`src/rtl/muldiv_pkg.sv`:
```
// muldiv_pkg: operation encodings, FSM states and default width
// shared by the iterative multiply/divide unit.
package muldiv_pkg;

  localparam int DEF_WIDTH = 32;

  typedef enum logic [1:0] {
    OP_MULT  = 2'b00,
    OP_MULTU = 2'b01,
    OP_DIV   = 2'b10,
    OP_DIVU  = 2'b11
  } op_e;

  typedef enum logic [1:0] {
    IDLE = 2'b00,
    RUN  = 2'b01,
    FIX  = 2'b10
  } state_e;

endpackage

```
`src/rtl/muldiv_step.sv`:
```
// muldiv_step: one shift-add multiply or restoring-divide iteration
// on the shared {upper, lower} accumulator.
module muldiv_step
  import muldiv_pkg::*;
#(
  parameter int WIDTH = DEF_WIDTH
) (
  input  logic             isDiv,
  input  logic [2*WIDTH:0] accIn,
  input  logic [WIDTH:0]   opnd,
  output logic [2*WIDTH:0] accOut
);

  logic [WIDTH:0] upper;
  logic [WIDTH:0] sum;
  logic [WIDTH:0] remSh;
  logic [WIDTH:0] trial;
  logic           fits;

  // Upper half is W+1 bits so the add carry and the
  // shifted remainder never lose their top bit.
  always_comb begin
    upper = accIn[2*WIDTH:WIDTH];
    sum   = accIn[0] ? upper + opnd : upper;
    remSh = {accIn[2*WIDTH-1:WIDTH],
             accIn[WIDTH-1]};
    trial = remSh - opnd;
    fits  = remSh >= opnd;
    if (isDiv) begin
      if (fits)
        accOut = {trial,
                  accIn[WIDTH-2:0], 1'b1};
      else
        accOut = {remSh,
                  accIn[WIDTH-2:0], 1'b0};
    end else begin
      accOut = {1'b0, sum, accIn[WIDTH-1:1]};
    end
  end

endmodule

```
`src/rtl/muldiv_seq.sv`:
```
// muldiv_seq: shared iterative MULT/MULTU/DIV/DIVU engine for HI/LO.
// Define MULDIV_EARLY_OUT_EN to end multiplies once the multiplier is exhausted.
module muldiv_seq
  import muldiv_pkg::*;
#(
  parameter int  WIDTH = DEF_WIDTH,
  localparam int CNT_W = $clog2(WIDTH + 1)
) (
  input  logic             clk,
  input  logic             reset,
  input  logic             start,
  input  logic [1:0]       op,
  input  logic [WIDTH-1:0] a,
  input  logic [WIDTH-1:0] b,
  output logic             busy,
  output logic             done,
  output logic [WIDTH-1:0] hi,
  output logic [WIDTH-1:0] lo,
  output logic             div_zero
);

  localparam int W = WIDTH;

  state_e         state;
  logic [CNT_W-1:0] cnt;
  logic [2*W:0]   acc;
  logic [2*W:0]   stepAcc;
  logic [W:0]     opnd;
  logic           isDiv;
  logic           xNeg;
  logic           rNeg;
  logic           dzPend;

  logic           isDivIn;
  logic           isSgnIn;
  logic           aNeg;
  logic           bNeg;
  logic [W:0]     magA;
  logic [W:0]     magB;

  logic [2*W-1:0] prod;
  logic [W-1:0]   hiRes;
  logic [W-1:0]   loRes;

  always_comb begin
    isDivIn = 1'b0;
    isSgnIn = 1'b0;
    unique case (op_e'(op))
      OP_MULT:  isSgnIn = 1'b1;
      OP_MULTU: isSgnIn = 1'b0;
      OP_DIV: begin
        isDivIn = 1'b1;
        isSgnIn = 1'b1;
      end
      OP_DIVU:  isDivIn = 1'b1;
    endcase
  end

  // W+1-bit magnitudes keep |most-negative| exact.
  assign aNeg = isSgnIn & a[W-1];
  assign bNeg = isSgnIn & b[W-1];
  assign magA = aNeg ? {(W+1){1'b0}} - {a[W-1], a}
                     : {1'b0, a};
  assign magB = bNeg ? {(W+1){1'b0}} - {b[W-1], b}
                     : {1'b0, b};

  muldiv_step #(
    .WIDTH (W)
  ) uStep (
    .isDiv  (isDiv),
    .accIn  (acc),
    .opnd   (opnd),
    .accOut (stepAcc)
  );

`ifdef MULDIV_EARLY_OUT_EN
  logic [CNT_W-1:0] remCnt;
  logic [W-1:0]     remMask;
  logic             earlyOut;

  assign remCnt   = cnt - CNT_W'(1);
  assign remMask  = (W'(1) << remCnt) - W'(1);
  assign earlyOut = !isDiv && (remCnt != '0) &&
                    ((stepAcc[W-1:0] & remMask) == '0);
`endif

  // Remainder follows the dividend sign, so divide truncates to zero.
  always_comb begin
    prod  = xNeg ? -acc[2*W-1:0] : acc[2*W-1:0];
    hiRes = prod[2*W-1:W];
    loRes = prod[W-1:0];
    if (isDiv) begin
      hiRes = rNeg ? -acc[2*W-1:W] : acc[2*W-1:W];
      loRes = xNeg ? -acc[W-1:0] : acc[W-1:0];
    end
  end

  always_ff @(posedge clk) begin
    if (reset) begin
      state    <= IDLE;
      cnt      <= '0;
      acc      <= '0;
      opnd     <= '0;
      isDiv    <= 1'b0;
      xNeg     <= 1'b0;
      rNeg     <= 1'b0;
      dzPend   <= 1'b0;
      busy     <= 1'b0;
      done     <= 1'b0;
      hi       <= '0;
      lo       <= '0;
      div_zero <= 1'b0;
    end else begin
      done   <= 1'b0;
      dzPend <= 1'b0;
      unique case (state)
        IDLE: begin
          if (dzPend) done <= 1'b1;
          if (start) begin
            div_zero <= 1'b0;
            if (isDivIn && b == '0) begin
              div_zero <= 1'b1;
              dzPend   <= 1'b1;
            end else begin
              isDiv <= isDivIn;
              xNeg  <= aNeg ^ bNeg;
              rNeg  <= aNeg;
              acc   <= {{(W+1){1'b0}},
                        isDivIn ? magA[W-1:0]
                                : magB[W-1:0]};
              opnd  <= isDivIn ? magB : magA;
              cnt   <= CNT_W'(W);
              busy  <= 1'b1;
              state <= RUN;
            end
          end
        end
        RUN: begin
          acc <= stepAcc;
          cnt <= cnt - CNT_W'(1);
`ifdef MULDIV_EARLY_OUT_EN
          if (earlyOut) begin
            acc   <= stepAcc >> remCnt;
            cnt   <= '0;
            state <= FIX;
          end else
`endif
          if (cnt == CNT_W'(1)) state <= FIX;
        end
        FIX: begin
          hi    <= hiRes;
          lo    <= loRes;
          busy  <= 1'b0;
          done  <= 1'b1;
          state <= IDLE;
        end
        default: state <= IDLE;
      endcase
    end
  end

endmodule
```
`config.mk`:
```
export PLATFORM = ihp-sg13g2
export DESIGN_NAME = muldiv_seq
export DESIGN_NICKNAME = d
export VERILOG_FILES = /design/src/rtl/muldiv_pkg.sv /design/src/rtl/muldiv_step.sv /design/src/rtl/muldiv_seq.sv
export SDC_FILE = /design/constraint.sdc
export NUM_CORES = 1
export LEC_CHECK = 0
export BUFFER_PORTS_ARGS = -buffer_cell sg13g2_buf_2
export CORE_MARGIN = 22
export CORE_UTILIZATION = 55
export CTS_CLUSTER_SIZE = 4
export DETAILED_ROUTE_END_ITERATION = 10
export GPL_TIMING_DRIVEN = 1
export PLACE_DENSITY = 0.74
export SYNTH_ARGS = -nofsm -noshare
export SYNTH_HDL_FRONTEND = slang
export SYNTH_HIERARCHICAL = 1
export SYNTH_SLANG_ARGS = --single-unit
```
`constraint.sdc`:
```
create_clock -name clk -period 5.7 [get_ports clk]
set_input_delay 1.14 -clock clk [delete_from_list [all_inputs] [get_ports clk]]
set_output_delay 1.14 -clock clk [all_outputs]
set_load 0.02 [all_outputs]
```
# [Yosys cells after proc, flatten, opt, wreduce, memory -nomap -nowiden]
# Index checks and enable logic that the tools add are counted.
[op_classes] mux=30 mul=0 n_div=0 eq_ne=8 addsub=8 n_lt_le_gt_ge=1 n_reduce_logical=14 n_shift=0 bitwise=6
[ops] op="65-bit two-way mux" n=4
[ops] op="32-bit two-way mux" n=5
[ops] op="33-bit two-way mux" n=4
[ops] op="65-bit one-hot mux with 2 select lines" n=1
[ops] op="1-bit by 32-bit subtractor with 33-bit output, first input constant" n=2
[ops] op="64-bit two-way mux" n=1
[ops] op="32-bit negator" n=2
[ops] op="64-bit negator" n=1
[ops] op="33-bit adder" n=1
[ops] op="33-bit greater-or-equal comparator" n=1
[ops] op="33-bit subtractor" n=1
[ops] op="32-bit zero test" n=1
[ops] op="6-bit two-way mux" n=2
[ops] op="6-bit one-hot mux with 2 select lines" n=1
[ops] op="3-bit AND reduction" n=4
[ops] op="2-bit equality test, second input constant" n=3
[ops] op="6-bit by 1-bit equality test with 1-bit output, second input constant" n=1
[ops] op="1-bit two-way mux" n=6
[ops] op="2-bit two-way mux" n=3
[ops] op="2-bit inequality test, second input constant" n=3
[ops] op="6-bit by 1-bit subtractor with 6-bit output, second input constant" n=1
[ops] op="2-bit zero test" n=2
[ops] op="1-bit one-hot mux with 2 select lines" n=2
[ops] op="2-bit one-hot mux with 2 select lines" n=1
[ops] op="9 further kinds" n=14
[totals] out_inout_bits=67 input_bits=69 latchBits=0 romBits=0 register_bits=177 ramBits=0 n_memories=0 wordCells=80

# [Longest topological paths before layout]
# Gate-level depths: netlist of run 1.
[logic_depth] ltp_word=9 depth_mapped=20 ltp_nobuf=14

# [By module]
# Netlist of run 1, hierarchy kept.
[modules_own_cells] mod="muldiv_seq" n_inst=1 area_each_um2=21489.1 cells_each=1453
[modules_own_cells] mod="muldiv_step" n_inst=1 area_each_um2=8959.1 cells_each=856

# [Worst setup path before layout of run 1]
# No wires, ideal clock.
[synth_timing] path_kind="input port to flip-flop" from="input port b[4]" to="register acc[30]" required_ns=5.562 stages=10 t_arrival_ns=2.291 path_buffers=4 setup_ns=0.138 path_slack_ns=3.272 cell_sequence="buf_4 nor4_2 and4_1 buf_2 nand4_1 and2_1 buf_4 buf_4 o21ai_1 a221oi_1"
[synth_via] elab_chain_len=6
[synth_rtl] element="from (decl)" line="muldiv_seq.sv:14" text="input logic [WIDTH-1:0] b,"
[synth_rtl] element="1-bit by 32-bit subtractor with 33-bit output" line="muldiv_seq.sv:64" text="assign magB = bNeg ? {(W+1){1'b0}} - {b[W-1], b}"
[synth_rtl] element="33-bit two-way mux" line="muldiv_seq.sv:64"
[synth_rtl] element="32-bit two-way mux" line="muldiv_seq.sv:129" text="isDivIn ? magA[W-1:0]"
[synth_rtl] element="65-bit two-way mux" line="muldiv_seq.sv:121" text="if (isDivIn && b == '0) begin"
[synth_rtl] element="65-bit two-way mux" line="muldiv_seq.sv:119" text="if (start) begin"
[synth_rtl] element="65-bit one-hot mux with 2 select lines" line="muldiv_seq.sv:116" text="unique case (state)"
[synth_rtl] element="to (signal assigned)" line="muldiv_seq.sv:128" text="acc <= {{(W+1){1'b0}},"
[synth_rtl] element="to (signal assigned)" line="muldiv_seq.sv:139" text="acc <= stepAcc;"
[synth_rtl] element="to (decl)" line="muldiv_seq.sv:26" text="logic [2*W:0] acc;"
# Several ways; a longest one is shown, not always the timed one. The select of a mux whose other input is x is not followed.
# A chain may end at the register's enable or synchronous reset.

# [Worst setup path in the final report of run 1]
[layout_timing] from="register opnd[0]" to="register acc[36]"
[layout_via] elab_chain_len=4
[layout_rtl] element="from (decl)" line="muldiv_seq.sv:28" text="logic [W:0] opnd;"
[layout_rtl] element="from (signal assigned)" line="muldiv_seq.sv:131" text="opnd <= isDivIn ? magB : magA;"
[layout_rtl] element="33-bit adder, or another cell as far along" line="muldiv_step.sv:24" text="sum = accIn[0] ? upper + opnd : upper;"
[layout_rtl] element="33-bit two-way mux or 65-bit two-way mux (tied branches)" line="muldiv_step.sv:24, muldiv_step.sv:30"
[layout_rtl] element="65-bit two-way mux (*)" line="muldiv_step.sv:29" text="if (isDiv) begin"
[layout_rtl] element="via stepAcc[36]" line="muldiv_seq.sv:27" text="logic [2*W:0] stepAcc;"
[layout_rtl] element="65-bit one-hot mux with 2 select lines (*)" line="muldiv_seq.sv:116"
# Mark *: on every way through the listed nets, which the timed path passes. The rest lies on a longest branch.

==> impl_metrics.tcl, run 1 <==
set metrics [dict create \
    status "complete, but fails checks" \
    violations "max-fanout violations" \
    numCtsBuffers 49 \
    cp.required_ps 5960 \
    path_class "register to register" \
    hold_path.startpoint "lo[26]" \
    utilization_pct 61.4 \
    postCtsSetupBuffers 0 \
    clock_skew_ps 13.4 \
    clkPwrFrac_pct 32.6 \
    p_int_uw 2910 \
    slew_headroom_pct 77.4 \
    synth_top_area_cell "dfrbpq_1" \
    cp_max_fo 8 \
    timing.hold.worst_path_depth 2 \
    totalWireLength_um 76200 \
    clkTransAtPathRegs_ps 30 \
    grt_max_degree 17 \
    start_kind "register" \
    synth_area_leaders "dfrbpq_1, xnor2_1, o21ai_1" \
    dieWidth_um 279 \
    synth-simple-area-share_pct 31.5 \
    timing.reg2reg.setup_slack_ps 2110 \
    multiInputGateArea_um2 19000 \
    synth_top_area_share_pct 28.3 \
    p_leak_uw 1.47 \
    fin_crit_ps 3590 \
    dr.first_iter.drc_count 1558 \
    synth_cell_type_count 39 \
    fp.dieArea_um2 78000 \
    coreArea_um2 55100 \
    ys_seq_area_share_pct 28.3 \
    r2r-end "acc[36]" \
    ios 136 \
    diodes 0 \
    gr-total-overflow 0 \
    die_h_um 279 \
    drive_gt1_share_pct 7.77 \
    post-route-period-util_pct 62.9 \
    regArea_um2 8620 \
    synth-seq-cells 176 \
    grt_pass1_vias 16873 \
    nets 2733 \
    arrival_ps 3850 \
    pwr_density_cell_nw_per_um2 116 \
    synth_comb_area_leader "simple AND/OR/NAND/NOR gates" \
    post-dp-hpwl_um 62200 \
    ctsRootBufferMaster "buf_8" \
    rr_startpoint "opnd[0]" \
    fill_cells 3101 \
    muxShareOfSynthArea_pct 4.83 \
    cts_htree_levels 5 \
    slew_viol_final 0 \
    grt_pass1_wl_um 116000 \
    cts_resized 0 \
    rsz0062_at_grt "false" \
    cts_tree "built" \
    setup_tns_ps 0 \
    synth_compound_area_share_pct 17.2 \
    grt_antenna_before_repair 0 \
    yosysWarnings 4 \
    synth-xor-area-share_pct 9.01 \
    syn-instance-count 2309 \
    cts_buffer_depth 3 \
    cap_violations 0 \
    setup_violations 0 \
    critPathCaptureType "register" \
    hold_viol_final 0 \
    min_path_type "register to register" \
    cts_sinks 176 \
    placedInstanceArea_um2 32300 \
    syn_to_final_growth_pct 11.2 \
    well_tap_count 0 \
    vdd_drop_max_mv 2.14 \
    p_sw_share_pct 25.6 \
    port_buffers 135 \
    rows 62 \
    drcViolationCount 0 \
    hold-path-endpoint "lo[26]" \
    syn_area_per_cell_um2 13.2 \
    initial_core_util_pct 55.2 \
    via_per_inst 6.77 \
    worstRegToRegCells 17 \
    vias 18124 \
    dr.pass1.iters 5 \
    gp_congestion 0.555 \
    worst_pin_slew_ps 565 \
    postCtsHoldBufs 0 \
    final_area_um2 33900 \
    pwr-share-seq_pct 46.8 \
    drtAntennaViolNets 0 \
    max_freq_ghz 0.279 \
    worstSetupStartpoint "opnd[0]" \
    routedWlPerCell_um 28.5 \
    grtUsageTotal_pct 12.7 \
    final_cells 2678 \
    netlist_area_um2 30400 \
    power_frac_comb_pct 20.5 \
    power_switching_uw 1000 \
    clock_latency_ps 380 \
    dp_cells 2613 \
    drv_fanout 1 \
]
[power groups by stage]
stage / registers [uW] / clock network (uW) / logic, uW
finish: 1840 / 1280 / 804
global route: 1840 / 1340 / 879
CTS: 1830 / 1290 / 786
detailed placement: 1850 / 0 / 781
global placement: 1850 / 0 / 764
floorplan: 1810 / 0 / 632
[worst max-delay path: stages, from the launching register on]
cell and delay, ps:
dfrbpq_1 240, nor2b_2 130, o21ai_1 180, a21oi_1 170
a221oi_1 450, and3_1 280, o21ai_1 160, nand4_1 150
a221oi_1 130, nor3_1 390, buf_1 270, buf_1 250
buf_1 220, nand2_1 90, xnor2_1 100, mux2_1 120
and2_1 70, a21o_1 100
[state kept, by name, summed over array words and instances (netlist names)]
register	cells
rNeg	1
isDiv	1
done	1
state	2
busy	1
opnd	32
hi	32
cnt	6
dzPend	1
xNeg	1
div_zero	1
acc	65
lo	32
[per-stage QoR]
stage	power (uW)	hold slack, ps	setup slack, ps
global route	4060	328	1840
floorplan	2450	260	3270
detailed placement	2630	293	2180
finish	3920	315	2110
global placement	2610	288	2250
CTS	3910	315	2170
[metal layers]
metal   routed length [um]  part of all wire [%]  vias to the layer above  GRT usage [%]
Metal4                6210                   8.1                       10          0.804
Metal5                  55                 0.072                        -              0
Metal2               39400                    52                     8443           34.0
Metal1                   -                     -                     8758              -
Metal3               30500                    40                      913           17.7
[cell type report]
cell class                 instances  share of cell area (%)
clock buffer                      49                    4.44
clock inverter                    16                   0.257
inverter                          80                    1.29
multi-input combinational       1814                    56.2
sequential                       176                    25.5
tie                              180                    3.86
timing repair buffer             363                    8.50
[synthesized netlist by cell type (all sizes together)]
master / n
mux2: 81
or2: 28
xnor2: 145
o21ai: 186
and3: 34
nor2: 195
dfrbpq: 176
nand2b: 46
tiehi: 1
nor4: 58
and2: 65
nand3: 119
a21oi: 181
a221oi: 48
xor2: 44
nand4: 44
and4: 15
or3: 16
tielo: 1
buf: 237
a21o: 70
nand2: 174
inv: 80
a22oi: 28
nor2b: 48
or4: 33
nor3: 127
nand3b: 29
[how the worst max path moves through the flow]
stage | end | slack [ps] | cells after the start
after floorplan | acc[30] | 3270 | 10
after global placement | acc[36] | 2250 | 17
after detailed placement | acc[36] | 2180 | 17
after CTS | acc[36] | 2170 | 17
after global routing | acc[36] | 1840 | 17
final | acc[36] | 2110 | 17
[cells by family (layout without fill, tap and decap cells)]
| family | after synthesis | after routing |
|---|---|---|
| AOI/OAI and AO/OA | 513 | 513 |
| xor gates and xnor gates | 189 | 189 |
| buffers and inverters | 317 | 508 |
| DFF | 176 | 176 |
| muxes | 81 | 81 |
| other | 2 | 180 |
| and+or+nand+nor | 1031 | 1031 |
[placed cells by master (no fill, tap or decap)]
cell and n:
or4_1 33, and3_1 34, nand2_1 171, nand4_1 44, nand3_1 119, buf_2 135, nor4_2 13, xnor2_1 145
nor2_1 194, a21oi_2 2, dfrbpq_1 176, nor4_1 45, nand2b_1 46, o21ai_1 186, nor2_2 1, or3_1 16
nor2b_1 47, buf_8 33, tiehi 176, and4_2 2, buf_16 16, nor3_1 127, mux2_1 81, nand2_2 3
buf_1 228, tielo 4, or2_2 2, a21o_1 70, a21oi_1 179, xor2_1 44, a221oi_1 48, and4_1 13
nor2b_2 1, nand3b_1 29, or2_1 26, a22oi_1 28, inv_1 96, and2_1 65
(Power assumes the default switching activity.)
==> inputs of run 2 (changes only) <==
clock period = 3.65 ns   (was 5.7 ns; I/O delays follow)
==> impl_metrics.tcl, run 2 (synthesis results as in run 1) <==
set metrics [dict create \
    status "complete, but fails checks" \
    violations "max-fanout violations" \
    clkTransAtPathRegs_ps 30 \
    ios 136 \
    crit_slowest_cell "nor3_1" \
    largest_reg_flops 65 \
    final_common_cell "buf_1" \
    rr_startpoint "opnd[0]" \
    most-common-layout-cells "buf_1, nor2_1, o21ai_1" \
    critPathCapture "acc[55]" \
    ctsRootBufferMaster "buf_8" \
    finalPower_uw 6130 \
    slew_headroom_pct 79.5 \
    fin_crit_ps 3110 \
    numCtsBuffers 49 \
    timing.reg2reg.setup_slack_ps 540 \
    timing.hold.worst_path_depth 2 \
    initial_core_util_pct 55.2 \
    drv_fanout 1 \
    well_tap_count 0 \
    hold_viol_final 0 \
    drtAntennaViolNets 0 \
    p_int_uw 4550 \
    grt_max_degree 17 \
    path_buf_inv 3 \
    syn_to_final_growth_pct 11.2 \
    cp_max_fo 8 \
    vias 18128 \
    drive_gt1_share_pct 7.81 \
    clock_skew_ps 9.13 \
    cts_tree "built" \
    arrival_ps 3370 \
    worstSetupStartpoint "opnd[0]" \
    gp_congestion 0.555 \
    setup_tns_ps 0 \
    nets 2731 \
    cts_resized 0 \
    path_common_cell "buf_1" \
    worst_pin_slew_ps 515 \
    slowest_delay_ps 430 \
    start_kind "register" \
    cap_violations 0 \
    post-route-period-util_pct 85.2 \
    grt_pass1_wl_um 116000 \
    cp.depth 17 \
    coreArea_um2 55100 \
    placedInstanceArea_um2 32300 \
    clkPwrFrac_pct 32.5 \
    setup_violations 0 \
    routedWlPerCell_um 28.5 \
    vdd_drop_max_mv 5.20 \
    path_cells "nor2b_2, o21ai_1, a21oi_1, a221oi_1, buf_1, and3_1, o21ai_1, nand4_1, a221oi_1, nor3_1, buf_1, buf_1, nand2_1, xnor2_1, mux2_1, and2_1, a21o_1" \
    cp.required_ps 3910 \
    grt_pass1_vias 17056 \
    dr.first_iter.drc_count 1599 \
    cts_htree_levels 5 \
    cts_buffer_depth 3 \
    rows 62 \
    postCtsSetupBuffers 0 \
    multiInputGateArea_um2 19000 \
    power_switching_uw 1570 \
    final_area_um2 33800 \
    r2r-end "acc[55]" \
    diodes 0 \
    max_freq_ghz 0.322 \
    worstRegToRegCells 17 \
    pwr-share-seq_pct 46.8 \
    regArea_um2 8620 \
    p_leak_uw 1.48 \
    via_per_inst 6.77 \
    fill_cells 3035 \
    hold_path.startpoint "lo[0]" \
    grt_antenna_before_repair 0 \
    post-dp-hpwl_um 62100 \
    slew_viol_final 0 \
    totalWireLength_um 76300 \
    pwr_density_cell_nw_per_um2 181 \
    drcViolationCount 0 \
    grtUsageTotal_pct 12.6 \
    top_register "acc" \
    port_buffers 135 \
    gr-total-overflow 0 \
    dieWidth_um 279 \
    min_path_type "register to register" \
    p_sw_share_pct 25.7 \
    cts_sinks 176 \
    path_class "register to register" \
    fp.dieArea_um2 78000 \
    power_frac_comb_pct 20.6 \
    dr.pass1.iters 5 \
    postCtsHoldBufs 0 \
    die_h_um 279 \
    clock_latency_ps 370 \
    rsz0062_at_grt "false" \
    critPathCaptureType "register" \
    path_delay_family "simple AND/OR/NAND/NOR gates" \
]
run 2: power groups by stage:
stage | Combinational, uW | Clock, uW | Sequential [uW]
final | 1260 | 1990 | 2870
after global placement | 1190 | 0 | 2890
after detailed placement | 1220 | 0 | 2890
after global routing | 1380 | 2090 | 2880
after floorplan | 987 | 0 | 2830
after CTS | 1230 | 2000 | 2870
run 2: metrics by stage:
stage / instances / hold slack [ps] / utilization (%) / setup slack (ps)
2_1_floorplan: 2487 / 260 / - / 1320
3_3_place_gp: 2611 / 291 / 58.5 / 737
3_5_place_dp: 2611 / 294 / 58.5 / 603
4_1_cts: 2676 / 303 / 61.4 / 601
5_1_grt: 2676 / 315 / 61.4 / 332
6_report: 2676 / 302 / 61.4 / 541
run 2: worst min path at each step:
stage	to	slack, ps
after floorplan	opnd[25]	260
after global placement	lo[0]	290
after detailed placement	lo[0]	290
after CTS	lo[0]	300
after global routing	lo[0]	320
final	lo[0]	300
run 2: worst register-to-register path, stage delays in order (launching register included):
cell and delay, ps:
dfrbpq_1 240, nor2b_2 130, o21ai_1 190, a21oi_1 160, a221oi_1 170, buf_1 180, and3_1 200, o21ai_1 150
nand4_1 150, a221oi_1 120, nor3_1 430, buf_1 230, buf_1 160, nand2_1 90, xnor2_1 110, mux2_1 130
and2_1 70, a21o_1 100
run 2: metal layers:
metal,GRT usage [%],part of all wire (%),wire (um),vias up
Metal4,0.893,8.5,6500,19
Metal3,18.3,41,31100,972
Metal5,0,0.14,104,-
Metal2,32.8,51,38600,8389
Metal1,-,-,-,8748
run 2: area by class of cell:
class | instances | area share (%)
Sequential cell | 176 | 25.5
Timing Repair Buffer | 361 | 8.47
Inverter | 80 | 1.29
Multi-Input combinational cell | 1814 | 56.2
Clock buffer | 49 | 4.44
Tie cell | 180 | 3.86
Clock inverter | 16 | 0.257
